==> src/rtl/vga_timing_pkg.sv <==
// Shared timing types and defaults for the VGA sync generator.
// Phase encoding and a reference phase decoder for one display axis.
package vga_timing_pkg;

  typedef enum logic [1:0] {
    PH_ACTIVE,
    PH_FRONT,
    PH_SYNC,
    PH_BACK
  } phase_t;

  localparam int unsigned CLK_DIV_DEF  = 4;
  localparam int unsigned H_ACTIVE_DEF = 640;
  localparam int unsigned H_FP_DEF     = 16;
  localparam int unsigned H_SYNC_DEF   = 96;
  localparam int unsigned H_BP_DEF     = 48;
  localparam int unsigned V_ACTIVE_DEF = 480;
  localparam int unsigned V_FP_DEF     = 10;
  localparam int unsigned V_SYNC_DEF   = 2;
  localparam int unsigned V_BP_DEF     = 33;

  function automatic phase_t phase_of(
    input int unsigned cnt,
    input int unsigned act,
    input int unsigned fp,
    input int unsigned sync
  );
    if (cnt < act)
      return PH_ACTIVE;
    else if (cnt < act + fp)
      return PH_FRONT;
    else if (cnt < act + fp + sync)
      return PH_SYNC;
    else
      return PH_BACK;
  endfunction

endpackage

==> src/rtl/vga_sync_gen_if.sv <==
// Timing bundle between the sync generator and the display buffer.
// master drives sync/flags/counters, slave drives the run enable.
interface vga_sync_if #(
  parameter int unsigned HW = 10,
  parameter int unsigned VW = 10
);
  logic          en;
  logic          HS;
  logic          VS;
  logic          DF_VGA;
  logic          DF_UART;
  logic [HW-1:0] h_cnt;
  logic [VW-1:0] v_cnt;

  modport master (
    input  en,
    output HS, VS, DF_VGA, DF_UART,
    output h_cnt, v_cnt
  );

  modport slave (
    output en,
    input  HS, VS, DF_VGA, DF_UART,
    input  h_cnt, v_cnt
  );
endinterface

==> src/rtl/vga_axis_counter.sv <==
// One display axis: position counter plus its four-phase FSM.
// phase is the phase the axis holds after the coming edge.
module vga_axis_counter
  import vga_timing_pkg::*;
#(
  parameter  int unsigned ACTIVE = 640,
  parameter  int unsigned FP     = 16,
  parameter  int unsigned SYNC   = 96,
  parameter  int unsigned BP     = 48,
  localparam int unsigned TOTAL  = ACTIVE + FP + SYNC + BP,
  localparam int unsigned W      = $clog2(TOTAL)
) (
  input  logic         clk,
  input  logic         rst,
  input  logic         step,
  output logic [W-1:0] cnt,
  output phase_t       phase,
  output logic         wrap
);

  localparam logic [W-1:0] LAST   = W'(TOTAL - 1);
  localparam logic [W-1:0] E_ACT  = W'(ACTIVE - 1);
  localparam logic [W-1:0] E_FP   = W'(ACTIVE + FP - 1);
  localparam logic [W-1:0] E_SYNC = W'(ACTIVE + FP + SYNC - 1);

  logic [W-1:0] cnt_q, cnt_d;
  phase_t       phase_q, phase_d;

  always_comb begin
    cnt_d   = cnt_q;
    phase_d = phase_q;
    wrap    = step && (cnt_q == LAST);
    if (step) begin
      cnt_d = wrap ? '0 : cnt_q + 1'b1;
      unique case (phase_q)
        PH_ACTIVE: if (cnt_q == E_ACT)  phase_d = PH_FRONT;
        PH_FRONT:  if (cnt_q == E_FP)   phase_d = PH_SYNC;
        PH_SYNC:   if (cnt_q == E_SYNC) phase_d = PH_BACK;
        PH_BACK:   if (cnt_q == LAST)   phase_d = PH_ACTIVE;
      endcase
    end
  end

  always_ff @(posedge clk) begin
    if (rst) begin
      cnt_q   <= '0;
      phase_q <= PH_ACTIVE;
    end else begin
      cnt_q   <= cnt_d;
      phase_q <= phase_d;
    end
  end

  assign cnt   = cnt_q;
  assign phase = phase_d;

  // FSM state must always agree with a direct decode of the count
  a_phase_consistent: assert property (
    @(posedge clk) disable iff (rst)
    phase_q == phase_of(32'(cnt_q), ACTIVE, FP, SYNC)
  );

endmodule

==> src/rtl/vga_sync_gen.sv <==
// VGA timing generator: pixel-tick divider, H/V axes and
// registered HS/VS/DF_VGA plus the end-of-frame DF_UART pulse.
module vga_sync_gen
  import vga_timing_pkg::*;
#(
  parameter int unsigned CLK_DIV  = CLK_DIV_DEF,
  parameter int unsigned H_ACTIVE = H_ACTIVE_DEF,
  parameter int unsigned H_FP     = H_FP_DEF,
  parameter int unsigned H_SYNC   = H_SYNC_DEF,
  parameter int unsigned H_BP     = H_BP_DEF,
  parameter int unsigned V_ACTIVE = V_ACTIVE_DEF,
  parameter int unsigned V_FP     = V_FP_DEF,
  parameter int unsigned V_SYNC   = V_SYNC_DEF,
  parameter int unsigned V_BP     = V_BP_DEF,
  parameter bit          SYNC_POL = 1'b0
) (
  input logic       clk,
  input logic       rst,
  vga_sync_if.master bus
);

  localparam int unsigned H_TOTAL = H_ACTIVE + H_FP + H_SYNC + H_BP;
  localparam int unsigned V_TOTAL = V_ACTIVE + V_FP + V_SYNC + V_BP;
  localparam int unsigned HW = $clog2(H_TOTAL);
  localparam int unsigned VW = $clog2(V_TOTAL);
  localparam int unsigned DW = (CLK_DIV > 1) ? $clog2(CLK_DIV) : 1;

  localparam logic [DW-1:0] DIV_LAST = DW'(CLK_DIV - 1);
  localparam logic [VW-1:0] V_LAST_ACT = VW'(V_ACTIVE - 1);
  localparam logic [HW-1:0] H_LAST = HW'(H_TOTAL - 1);

  logic [DW-1:0] div_q, div_d;
  logic          hs_q, hs_d;
  logic          vs_q, vs_d;
  logic          df_vga_q, df_vga_d;
  logic          df_uart_q, df_uart_d;
  logic          tick;

  logic [HW-1:0] h_cnt;
  logic [VW-1:0] v_cnt;
  phase_t        h_phase, v_phase;
  logic          h_wrap, v_wrap;

  assign tick = bus.en && (div_q == DIV_LAST);

  vga_axis_counter #(
    .ACTIVE (H_ACTIVE),
    .FP     (H_FP),
    .SYNC   (H_SYNC),
    .BP     (H_BP)
  ) u_h (
    .clk   (clk),
    .rst   (rst),
    .step  (tick),
    .cnt   (h_cnt),
    .phase (h_phase),
    .wrap  (h_wrap)
  );

  vga_axis_counter #(
    .ACTIVE (V_ACTIVE),
    .FP     (V_FP),
    .SYNC   (V_SYNC),
    .BP     (V_BP)
  ) u_v (
    .clk   (clk),
    .rst   (rst),
    .step  (h_wrap),
    .cnt   (v_cnt),
    .phase (v_phase),
    .wrap  (v_wrap)
  );

  // Flags track the axes' next phase so they line up with the counters
  always_comb begin
    div_d     = div_q;
    hs_d      = hs_q;
    vs_d      = vs_q;
    df_vga_d  = df_vga_q;
    df_uart_d = 1'b0;
    if (bus.en) begin
      div_d     = (div_q == DIV_LAST) ? '0 : div_q + 1'b1;
      hs_d      = (h_phase == PH_SYNC) ? SYNC_POL : ~SYNC_POL;
      vs_d      = (v_phase == PH_SYNC) ? SYNC_POL : ~SYNC_POL;
      df_vga_d  = (h_phase == PH_ACTIVE) && (v_phase == PH_ACTIVE);
      df_uart_d = h_wrap && (v_cnt == V_LAST_ACT);
    end
  end

  always_ff @(posedge clk) begin
    if (rst) begin
      div_q     <= '0;
      hs_q      <= ~SYNC_POL;
      vs_q      <= ~SYNC_POL;
      df_vga_q  <= 1'b0;
      df_uart_q <= 1'b0;
    end else begin
      div_q     <= div_d;
      hs_q      <= hs_d;
      vs_q      <= vs_d;
      df_vga_q  <= df_vga_d;
      df_uart_q <= df_uart_d;
    end
  end

  assign bus.HS      = hs_q;
  assign bus.VS      = vs_q;
  assign bus.DF_VGA  = df_vga_q;
  assign bus.DF_UART = df_uart_q;
  assign bus.h_cnt   = h_cnt;
  assign bus.v_cnt   = v_cnt;

  a_v_wrap_at_h_wrap: assert property (
    @(posedge clk) disable iff (rst)
    v_wrap |-> (h_cnt == H_LAST)
  );

endmodule

==> src/flat_wrapper.sv <==
// flat-port wrapper written by rule: the top's interface ports become plain ports
module vga_sync_gen_flat import vga_timing_pkg::*;
#(
  parameter int unsigned CLK_DIV  = CLK_DIV_DEF,
  parameter int unsigned H_ACTIVE = H_ACTIVE_DEF,
  parameter int unsigned H_FP     = H_FP_DEF,
  parameter int unsigned H_SYNC   = H_SYNC_DEF,
  parameter int unsigned H_BP     = H_BP_DEF,
  parameter int unsigned V_ACTIVE = V_ACTIVE_DEF,
  parameter int unsigned V_FP     = V_FP_DEF,
  parameter int unsigned V_SYNC   = V_SYNC_DEF,
  parameter int unsigned V_BP     = V_BP_DEF,
  parameter bit          SYNC_POL = 1'b0
)
  (clk, rst, bus_en, bus_HS, bus_VS, bus_DF_VGA, bus_DF_UART, bus_h_cnt, bus_v_cnt);
  vga_sync_if #(.HW(10), .VW(10)) bus_i ();
  input logic clk;
  input logic rst;
  input wire logic [$bits(bus_i.en)-1:0] bus_en;
  output wire logic [$bits(bus_i.HS)-1:0] bus_HS;
  output wire logic [$bits(bus_i.VS)-1:0] bus_VS;
  output wire logic [$bits(bus_i.DF_VGA)-1:0] bus_DF_VGA;
  output wire logic [$bits(bus_i.DF_UART)-1:0] bus_DF_UART;
  output wire logic [$bits(bus_i.h_cnt)-1:0] bus_h_cnt;
  output wire logic [$bits(bus_i.v_cnt)-1:0] bus_v_cnt;
  assign bus_i.en = bus_en;
  assign bus_HS = bus_i.HS;
  assign bus_VS = bus_i.VS;
  assign bus_DF_VGA = bus_i.DF_VGA;
  assign bus_DF_UART = bus_i.DF_UART;
  assign bus_h_cnt = bus_i.h_cnt;
  assign bus_v_cnt = bus_i.v_cnt;
  vga_sync_gen #(.CLK_DIV(CLK_DIV), .H_ACTIVE(H_ACTIVE), .H_FP(H_FP), .H_SYNC(H_SYNC), .H_BP(H_BP), .V_ACTIVE(V_ACTIVE), .V_FP(V_FP), .V_SYNC(V_SYNC), .V_BP(V_BP), .SYNC_POL(SYNC_POL)) u_core (.clk(clk), .rst(rst), .bus(bus_i));
endmodule
==> config.mk <==
export PLATFORM = asap7
export DESIGN_NAME = vga_sync_gen_flat
export DESIGN_NICKNAME = d
export VERILOG_FILES = /design/src/rtl/vga_timing_pkg.sv /design/src/rtl/vga_sync_gen_if.sv /design/src/rtl/vga_axis_counter.sv /design/src/rtl/vga_sync_gen.sv /design/src/flat_wrapper.sv
export SDC_FILE = /design/constraint.sdc
export NUM_CORES = 1
export LEC_CHECK = 0
export BUFFER_PORTS_ARGS = -buffer_cell BUFx2_ASAP7_75t_R
export CORE_UTILIZATION = 30
export CORNER = TC
export CTS_CLUSTER_DIAMETER = 40
export DETAILED_ROUTE_END_ITERATION = 10
export GPL_ROUTABILITY_DRIVEN = 0
export HOLD_SLACK_MARGIN = 8.0
export PLACE_DENSITY_LB_ADDON = 0.25
export RECOVER_POWER = 25
export SYNTH_ARGS = -nofsm -noshare
export SYNTH_HDL_FRONTEND = slang
export SYNTH_HIERARCHICAL = 1
export SYNTH_MINIMUM_KEEP_SIZE = 0
export SYNTH_SLANG_ARGS = --single-unit
==> constraint.sdc <==
# times in ps, capacitances in fF
create_clock -name clk -period 405 [get_ports clk]
set_input_delay 81 -clock clk [delete_from_list [all_inputs] [get_ports clk]]
set_output_delay 81 -clock clk [all_outputs]
set_load 1 [all_outputs]
; Word-level counts from Yosys, hierarchy flattened
; Cells that the tools add are included.
[op_classes]
eq_ne = 17
reduce_logical = 10
muxes = 17
addsub = 3
bitwise = 1
[op_table]
columns = operator, n
row1 = $eq A10 B10 Y1 const B, 5
row2 = $eq A10 B9 Y1 const B, 3
row3 = $mux W2, 11
row4 = $add A10 B1 Y10 const B, 2
row5 = $mux W10, 2
row6 = $pmux W2 S4, 2
row7 = $eq A2 B2 Y1 const B, 7
row8 = $logic_not A2 Y1, 4
row9 = $logic_and A1 B1 Y1, 5
row10 = $eq A2 B1 Y1 const B, 2
row11 = $add A2 B1 Y2 const B, 1
row12 = $mux W1, 2
row13 = $reduce_or A2 Y1, 1
row14 = $not A1 Y1, 1
[totals]
output_inout_bits = 24
elab_cells = 57
register_bits = 30

; Longest topological paths before layout
; Gate-level depths: netlist of run 1.
[depth]
word_depth = 6
mapped_depth = 11
mapped_depth_nobuf = 11

; Cells and area by module
; Netlist of run 1, hierarchy kept.
[modules_own_cells]
columns = mod, area_each_um2, instances, cells_per_inst
row1 = vga_axis_counter at u_core.u_h, 10.585, 1, 83
row2 = vga_axis_counter at u_core.u_v, 9.973, 1, 82
row3 = vga_sync_gen, 4.287, 1, 34

; Worst setup path before layout of run 1
; No wires, ideal clock.
[synth_path]
path_type = register to register
startpoint = register u_core.u_h.cnt_q[3], in the netlist u_core/u_h/cnt[3]
endpoint = register u_core.u_v.cnt_q[9], in the netlist u_core/u_v/cnt[9]
arrival_ps = 386.2
setup_time_ps = 20.2
path_stages_with_launch = 10
slack_ps = -1.5
cell_sequence = DFFHQNx1 -> OR3x1 -> OR5x2 -> OR4x1 -> INVx1 -> INVx1 -> OR5x1 -> OR3x1 -> XNOR2x1 -> NOR2x2
[synth_via]
elab_chain_cells = 4
[synth_rtl]
columns = item, line
row1 = start: declaration, vga_axis_counter.sv:26  ; logic [W-1:0] cnt_q, cnt_d;
row2 = start signal: assignment, vga_axis_counter.sv:49  ; cnt_q <= cnt_d;
row3 = $eq A10 B10 Y1 *, vga_axis_counter.sv:32  ; wrap = step && (cnt_q == LAST);
row4 = $logic_and A1 B1 Y1 *, vga_axis_counter.sv:32
row5 = net u_core.h_wrap, vga_sync_gen.sv:42  ; logic h_wrap, v_wrap;
row6 = $logic_and A1 B1 Y1, vga_axis_counter.sv:32
row7 = $mux W10, vga_axis_counter.sv:34  ; cnt_d = wrap ? '0 : cnt_q + 1'b1;
row8 = end signal: assignment, vga_axis_counter.sv:49
row9 = end: declaration, vga_axis_counter.sv:26
; Mark *: on every way through the listed nets, which the timed path passes. The rest lies on a longest branch.
; A chain may end at the register's enable or synchronous reset.

; Worst setup path in the final report of run 1
[layout_path]
startpoint = register u_core.u_h.cnt_q[2], in the netlist u_core/u_h/cnt[2]
endpoint = register u_core.u_v.cnt_q[9], in the netlist u_core/u_v/cnt[9]
; Same word-level chain as after synthesis.

==> results.md, run 1 <==
* Pin count of the biggest net entering global routing at 11
* Net Count, Synth at 202
* Clock power frac at 0.325
* Fin crit period at 385.5 ps
* DIE HEIGHT at 11.10 um
* CTS sink cnt at 30
* Combinational share of power at 0.049
* Hold Vio Cnt, Final at 0
* N_diodes at 0
* Synth-to-layout area growth at 19.37%
* Setup_tns at 0 ps
* Final-report setup violation count at 0
* Vias per inst at 6.125
* R2r endpoint: u_core/u_v/cnt[9]
* Fraction of registers with async set/reset at 0
* Core ar. at 80.83 um^2
* Clock latency on the worst-skew pair at 50 ps
* Gr usage total at 0.04937
* Hold_buf cts at 0
* Critical-path top delay cell: OR5x1
* Fin nets at 241
* Status: complete, no violations
* RSZ-0062 raised after global routing: no
* Crit path to: u_core/u_v/cnt[9]
* Site Rows at 33
* Layout cell share with drive strength beyond 1 at 0.3950
* Yosys warns at 35
* Total clock buffers created by CTS at 5
* Routed Antenna Nets at 0
* First-pass GRT wire length at 787 um
* Worst Tran Pin Value at 76.37 ps
* CTS clk-pin slew, worst paths at 28 ps
* Leak at 0.02883 uW
* Sequential share of the synthesized area at 0.3521
* Post-Syn Area at 24.84 um^2
* Initial Utilization at 0.3074
* Most frequent cell after synthesis: INVx1
* Seq pwr share at 0.626
* Final slew viol count at 0
* Yosys cell types at 35
* Synth Register Bits at 30
* Worst hold start: bus_en
* Mean post-synth cell area at 0.1248 um^2
* Cell Int Power at 108.6 uW
* Worst-path cell chain: OR3x1, OR5x2, OR4x1, INVx2, INVx2, OR5x1, OR3x1, XNOR2x1, NOR2x2
* P per Cell Area at 4793 mW/mm^2
* Die X-Extent at 11.10 um
* Crit end category: register
* Prevailing post-synth register cell: DFFHQNx1
* Worst Path Required at 444 ps
* Maximum VDD drop at 1.097 mV
* Skew final at 4.168 ps
* CTS tree: built
* Final WL at 485 um
* Io pins at 27
* # H-tree levels at 2
* Synth top area cells: DFFHQNx1, INVx1, XNOR2x2
* CP peak stage delay at 64 ps
* Die area at 123.2 um^2
* Worst path arrival time at 425 ps
* Drt wl/cell at 1.595 um
* Setup Fix Bufs, Post-CTS at 0
* Max-Cap Viols at 0
* Crit Path Max Fanout at 7
* Worst Hold Class: primary input to register
* Max clock buf depth at 2
* Worst r2r src: u_core/u_h/cnt[2]
* Port bufs at 26
* Syn Inst Count at 199
* Initial DRC count at 35
* Rel. slew slack at 0.7614
* Remaining DRCs at 0
* Synth top area share at 0.3521
* Psw at 33.52 uW
* Post-synth top cells: INVx1, DFFHQNx1, AND3x1, OR3x1
* Synth area leader: DFFHQNx1
* Vias in the first global route at 1,740
* Total grt overflow at 0
* TritonRoute pass-1 iters at 3
* Vias at 1,862
* Switching part of the total at 0.2358
* Post-cts sizing count at 0
* Max Freq at 2594 MHz
* Critical Path Start Type: register
* Final core utilization at 0.3669
* Critical path class: register to register
* Worst R2R Path Depth at 9
* Root buf cell: BUFx2
* Dpl hpwl at 375.4 um
* Tcrit/Tclk final at 0.9520
* R2r setup slk at 19 ps
* Crit. Startpoint: u_core/u_h/cnt[2]
==> worst max-delay path: cells and delay by family (launching register included) <==
| family | cells | cell delay, ps |
|---|---|---|
| AND/OR/NAND/NOR | 6 | 255 |
| buffers and inverters | 2 | 32 |
| XOR/XNOR | 1 | 28 |
| flip-flops | 1 | 58 |
==> registers in the layout, summed over array words and instances (netlist names) <==
register,flops
u_core/div_q,2
u_core/bus.VS,1
u_core/bus.DF_VGA,1
u_core/u_v/phase_q,2
u_core/u_h/phase_q,2
u_core/u_v/cnt,10
u_core/bus.DF_UART,1
u_core/bus.HS,1
u_core/u_h/cnt,10
==> how the worst min path moves through the flow <==
stage,end,cells after the start
6_report,u_core/bus.DF_UART,2
5_1_grt,u_core/bus.DF_UART,2
4_1_cts,u_core/bus.DF_UART,2
3_5_place_dp,u_core/u_v/cnt[9],2
3_3_place_gp,u_core/u_v/cnt[9],2
2_1_floorplan,u_core/bus.HS,2
==> power groups by stage <==
stage | combinational, uW | sequential [uW] | clock [uW]
final | 7.02 | 88.9 | 46.2
after global routing | 7.49 | 88.9 | 50.1
after CTS | 7.16 | 88.9 | 47.6
after detailed placement | 7.15 | 92.8 | 0
after global placement | 7.14 | 92.7 | 0
after floorplan | 5.10 | 92.6 | 0
==> stage by stage <==
stage	instance area, um^2	worst slack [ps]	total power (uW)	hold WS, ps	cells
after global placement	29.17	19.67	99.87	67.76	297
final	29.66	19.45	142.1	55.55	304
after floorplan	24.87	9.725	97.67	66.35	199
after global routing	29.66	9.029	146.5	51.59	304
after detailed placement	29.17	17.90	99.90	68.76	297
after CTS	29.68	19.62	143.7	53.51	304
==> kinds of logic after synthesis <==
family / after synthesis / share of synthesized area
buffers and inverters: 45 / 0.09800
AO/OA/AOI/OAI: 27 / 0.1303
XOR/XNOR: 11 / 0.07218
flip-flops: 30 / 0.3521
AND/OR/NAND/NOR: 86 / 0.3474
==> area by class of cell <==
type                       count  area [um^2]
sequential                    30        8.748
multi-input combinational    124        13.66
tap                           66        1.925
timing repair buffer          36        2.741
clock buffer                   7       0.5103
inverter                      41        2.070
fill                         424        51.18
==> cell usage in the layout, fill, tap and decap left out, types with 7 or more instances in the layout <==
master    count
AO21x1        7
NOR2x1        7
BUFx2        35
AND3x1       12
INVx2         9
NAND2x1       9
BUFx3         8
INVx1        31
AND2x2        7
OR3x1        10
OR2x2         8
OR5x1         9
XNOR2x2       8
DFFHQNx1     30
==> layer usage <==
| metal | global-route usage | up-vias | wire length (um) |
|---|---|---|---|
| M1 | - | 757 | - |
| M2 | 0.1121 | 990 | 207 |
| M3 | 0.09386 | 91 | 227 |
| M4 | 0.01708 | 24 | 32 |
| M5 | 0.01809 | 0 | 18 |
| M6 | 0 | 0 | 0 |
| M7 | 0 | - | 0 |
Note: power is estimated with default switching activity, not from simulation.
==> inputs of run 2 (changes only) <==
--- a/config.mk
+++ b/config.mk
@@ -12,8 +12,8 @@
 export DETAILED_ROUTE_END_ITERATION = 10
 export GPL_ROUTABILITY_DRIVEN = 0
 export HOLD_SLACK_MARGIN = 8.0
-export PLACE_DENSITY_LB_ADDON = 0.25
 export RECOVER_POWER = 25
+export REMOVE_ABC_BUFFERS = 1
 export SYNTH_ARGS = -nofsm -noshare
 export SYNTH_HDL_FRONTEND = slang
 export SYNTH_HIERARCHICAL = 1
==> run 2 against run 1 <==
  * Non-clock buffer count up 3
  * Die area unchanged
  * Largest cell class unchanged
  * Highest routed layer unchanged
  * Global-route usage up 0.17 points
==> results.md, run 2 (same netlist as run 1, synthesis figures left out) <==
* Worst Hold Class: primary input to register
* # H-tree levels at 2 (unchanged)
* Placed cell count at 300 (+1.0%)
* Area of the multi-input gates at 13.66 um^2 (unchanged)
* Initial DRC count at 64 (+83%)
* Crit end category: register
* Max-Cap Viols at 0 (unchanged)
* Rel. slew slack at 0.7798 (+0.01848)
* Fin nets at 244 (+1.2%)
* Core ar. at 80.83 um^2 (unchanged)
* Io pins at 27 (unchanged)
* Critical Path Start Type: register
* Most frequent cells in the layout: BUFx2, INVx1, DFFHQNx1, AND3x1, BUFx3
* Maximum VDD drop at 1.172 mV (+6.8%)
* Skew final at 5.581 ps (+1.414 ps)
* Vias per inst at 6.156 (+0.50%)
* Die area at 123.2 um^2 (unchanged)
* Synth-to-layout area growth at 21.30%
* Pin count of the biggest net entering global routing at 11 (unchanged)
* Drt wl/cell at 1.646 um (+3.2%)
* Routed Antenna Nets at 0 (unchanged)
* Total grt overflow at 0 (unchanged)
* CTS sink cnt at 30 (unchanged)
* Dpl hpwl at 382.8 um (+2.0%)
* Sequential Area at 8.748 um^2 (unchanged)
* Initial Utilization at 0.3074 (unchanged)
* Max Freq at 2569 MHz (-0.97%)
* Final core utilization at 0.3728 (+0.005952)
* Hold Vio Cnt, Final at 0 (unchanged)
* Max clock buf depth at 2 (unchanged)
* Gr usage total at 0.05110 (+0.001729)
* Site Rows at 33 (unchanged)
* Most common cell after layout, fill and taps aside: BUFx2
* R2r setup slk at 16 ps (-4 ps)
* RSZ-0062 raised after global routing: no
* Setup Fix Bufs, Post-CTS at 0 (unchanged)
* DIE HEIGHT at 11.10 um (unchanged)
* TritonRoute pass-1 iters at 2 (-1)
* Hold Slack at 53.40 ps (-2.155 ps)
* Final slew viol count at 0 (unchanged)
* Hold_buf cts at 0 (unchanged)
* P per Cell Area at 5171 mW/mm^2 (+7.9%)
* Filler cells at 412 (-2.8%)
* N_diodes at 0 (unchanged)
* CTS clk-pin slew, worst paths at 31 ps (+3 ps)
* Post-route non-filler standard cell count at 308 (+1.3%)
* Total clock buffers created by CTS at 5 (unchanged)
* First-pass GRT wire length at 821 um (+4.3%)
* Fin crit period at 389.3 ps (+3.773 ps)
* Final-report setup violation count at 0 (unchanged)
* CTS tree: built
* Clock latency on the worst-skew pair at 51 ps (about the same)
* Root buf cell: BUFx2
* Worst Tran Pin Value at 70.45 ps (-5.914 ps)
* Port bufs at 26 (unchanged)
* Worst Path Required at 454 ps (+10 ps)
* Crit Path Max Fanout at 5 (-2)
* Status: complete, no violations
* Worst path arrival time at 438 ps (+13 ps)
* Critical path class: register to register
* Layout cell share with drive strength beyond 1 at 0.3967 (+0.001736)
* Remaining DRCs at 0 (unchanged)
* Leak at 0.02974 uW (+3.1%)
* Final WL at 507 um (+4.5%)
* Die X-Extent at 11.10 um (unchanged)
* Tcrit/Tclk final at 0.9613 (+0.009317)
* Vias at 1,896 (+1.8%)
* Vias in the first global route at 1,738 (-0.11%)
run 2: changes by cell type in the layout (fill, tap and decap cells not counted):
cell	previous run	this run
BUFx2	35	34
BUFx10	0	1
BUFx3	8	11
BUFx4f	0	1
INVx2	9	7
INVx1	31	33
run 2: what timing repair did:
item / 4_1_cts / 5_1_grt
resized for setup: 0 / 1
setup endpoints to repair: 0 / 1
endpoints found under the hold margin: 0 / 0
run 2: power by group:
| part | internal, uW | switching (uW) |
|---|---|---|
| clock network | 29.7 | 30.3 |
| logic | 3.07 | 3.97 |
| registers | 88.1 | 0.696 |
run 2: per-layer routing:
layer	track usage	routed length, um	up-vias
M1	-	-	765
M5	0.01706	15	0
M7	0	0	-
M2	0.1200	226	1024
M6	0	0	0
M3	0.09134	224	91
M4	0.02201	41	16
run 2: final timing paths:
path / endpoint / start / depth (start not counted)
max: u_core/bus.DF_VGA / u_core/u_h/cnt[2] / 11
min: u_core/bus.DF_UART / bus_en / 2
max reg2reg: u_core/bus.DF_VGA / u_core/u_h/cnt[2] / 11
min reg2reg: u_core/u_v/cnt[9] / u_core/u_v/cnt[9] / 2
run 2: area by class of cell:
cell class / count / share of cell area
tap: 66 / 0.06386
clock buffer: 8 / 0.02516
timing repair buffer: 39 / 0.09966
multi-input combinational: 124 / 0.4533
sequential: 30 / 0.2903
inverter: 41 / 0.06773
run 2: through the flow:
step                power, uW  worst slack (ps)  setup TNS [ps]  cell area (um^2)
floorplan               97.52            -1.559          -1.559             24.45
global placement        99.83             15.63               0             29.41
detailed placement      99.76             14.24               0             29.41
CTS                     157.1             8.906               0             30.17
global route            159.4             3.373               0             30.14
finish                  155.8             15.68               0             30.14
run 2: critical path: stages, from the launching register on:
cell and delay, ps:
DFFHQNx1 58, OR3x1 39, OR5x2 58, OR4x1 42, INVx2 16, BUFx3 23, NAND2x1 9, OR5x1 53
AOI22x1 20, OR4x1 23, NAND2x1 8, OA211x2 36
==> inputs of run 3 (changes only) <==
--- a/config.mk
+++ b/config.mk
@@ -6,7 +6,8 @@
 export NUM_CORES = 1
 export LEC_CHECK = 0
 export BUFFER_PORTS_ARGS = -buffer_cell BUFx2_ASAP7_75t_R
-export CORE_UTILIZATION = 30
+export CORE_MARGIN = 2
+export CORE_UTILIZATION = 35
 export CORNER = TC
 export CTS_CLUSTER_DIAMETER = 40
 export DETAILED_ROUTE_END_ITERATION = 10
==> run 3 against run 2 <==
  * Count of clock-buffer cells in the layout did not move
  * Via count fell by 1.7%
  * Register-to-register slack barely moved
  * Largest cell class unchanged
  * Flip-flop and latch count did not move
  * Maximum frequency fell by 0.21%
  * Global-route usage fell by 1.1 points
  * Die area rose by 25%
  * Routed wire length fell by 3.0%
  * Critical endpoint is now u_core/u_v/cnt[9]
  * Critical path depth fell by 2
==> results.md, run 3 (same netlist as run 1, synthesis figures left out) <==
* Status: complete, no violations
* N_diodes at 0 (unchanged)
* Layout cell share with drive strength beyond 1 at 0.3849 (-0.01176)
* P per Cell Area at 5142 mW/mm^2 (-0.55%)
* First-pass GRT wire length at 809 um (-1.5%)
* Root buf cell: BUFx2
* # H-tree levels at 2 (unchanged)
* Leak at 0.02897 uW (-2.6%)
* Clock latency on the worst-skew pair at 50 ps (about the same)
* Worst Path Required at 444 ps (-10 ps)
* Drt wl/cell at 1.645 um (about the same)
* Setup Fix Bufs, Post-CTS at 0 (unchanged)
* Gr usage total at 0.04038 (-0.01072)
* Total grt overflow at 0 (unchanged)
* Rel. slew slack at 0.7592 (-0.02061)
* Fin crit period at 390.1 ps (+0.8311 ps)
* Worst Tran Pin Value at 77.05 ps (+6.595 ps)
* Final core utilization at 0.4372 (+0.06437)
* Initial Utilization at 0.3664 (+0.05909)
* Tcrit/Tclk final at 0.9633 (+0.002052)
* CTS clk-pin slew, worst paths at 30 ps (about the same)
* Final-report setup violation count at 0 (unchanged)
* Worst-path cell chain: OR3x1, OR5x2, OR4x1, INVx1, INVx1, OR5x1, OR3x1, XNOR2x1, NOR2x2
* Max Freq at 2563 MHz (-0.21%)
* Maximum VDD drop at 1.490 mV (+27%)
* Vias in the first global route at 1,731 (-0.40%)
* Synth-to-layout area growth at 19.31%
* Post-cts sizing count at 0 (unchanged)
* Max clock buf depth at 2 (unchanged)
* Die X-Extent at 12.43 um (+12%)
* Crit Path Max Fanout at 7 (+2)
* Dpl hpwl at 389.3 um (+1.7%)
* Critical-path top delay cell: DFFHQNx1
* Remaining DRCs at 0 (unchanged)
* Core ar. at 67.80 um^2 (-16%)
* Critical Path Start Type: register
* Vias per inst at 6.231 (+1.2%)
* Port bufs at 26 (unchanged)
* Final slew viol count at 0 (unchanged)
* Hold Vio Cnt, Final at 0 (unchanged)
* Worst Hold Class: primary input to register
* Site Rows at 30 (-9.1%)
* Hold_buf cts at 0 (unchanged)
* Initial DRC count at 54 (-16%)
* Routed Antenna Nets at 0 (unchanged)
* Vias at 1,863 (-1.7%)
* TritonRoute pass-1 iters at 4 (+2)
* RSZ-0062 raised after global routing: no
* CTS tree: built
* Die area at 154.4 um^2 (+25%)
* Most common cell after layout, fill and taps aside: INVx1
* DIE HEIGHT at 12.43 um (+12%)
* Crit end category: register
* Critical path class: register to register
* Most frequent cells in the layout: INVx1, BUFx2, DFFHQNx1, AND3x1, OR3x1
* CP peak stage delay at 58 ps (about the same)
* Worst path arrival time at 429 ps (-9 ps)
* Skew final at 4.132 ps (-1.449 ps)
* Total clock buffers created by CTS at 5 (unchanged)
* CTS sink cnt at 30 (unchanged)
* Io pins at 27 (unchanged)
* Pin count of the biggest net entering global routing at 11 (unchanged)
* Final WL at 492 um (-3.0%)
* Fin nets at 241 (-1.2%)
* Setup_tns at 0 ps (unchanged)
* Max-Cap Viols at 0 (unchanged)
==> run 3: changes by cell type in the layout (fill, tap and decap cells not counted), sizes merged <==
| cell | before | now |
|---|---|---|
| BUF | 47 | 44 |
==> run 3: final cells by class <==
type                            instances  area [um^2]
Multi-Input combinational cell        124        13.66
Sequential cell                        30        8.748
Clock buffer                            8       0.7144
Timing Repair Buffer                   36        2.741
Tap cell                               60        1.750
Fill cell                             351        38.16
Inverter                               41        2.027
==> run 3: per-stage QoR <==
step | total power, uW | setup WS (ps) | cell area (um^2) | cells | hold slack (ps)
after floorplan | 97.52 | -1.559 | 24.45 | 195 | 66.35
after global placement | 99.92 | 14.24 | 28.97 | 291 | 69.12
after detailed placement | 99.85 | 11.10 | 28.97 | 291 | 68.68
after CTS | 153.1 | 13.94 | 29.68 | 299 | 54.47
after global routing | 155.8 | 2.103 | 29.64 | 299 | 51.47
final | 152.4 | 14.85 | 29.64 | 299 | 54.50
==> run 3: routing by layer <==
metal / global-route usage / routed length, um
M7: 0 / 0
M6: 0 / 0
M5: 0.01689 / 20
M4: 0.01020 / 38
M3: 0.07934 / 235
M2: 0.08975 / 197
==> run 3: worst paths after layout <==
kind | from | end | slack [ps] | cells past startpoint
min reg2reg | u_core/bus.HS | u_core/bus.HS | 68 | 2
min | bus_en | u_core/bus.DF_UART | 55 | 2
max reg2reg | u_core/u_h/cnt[3] | u_core/u_v/cnt[9] | 15 | 9
max | u_core/u_h/cnt[3] | u_core/u_v/cnt[9] | 15 | 9
==> run 3: critical path, delay by kind of cell (launching register included) <==
kind	cells	cell delay (ps)
and+or+nand+nor	6	243
DFF	1	58
buffers and inverters	2	48
xor gates and xnor gates	1	28
==> run 3: power breakdown <==
group          switching, uW  internal [uW]
logic                   3.95           3.07
clock network           30.6           26.0
registers              0.714           88.1
total                   35.3            117
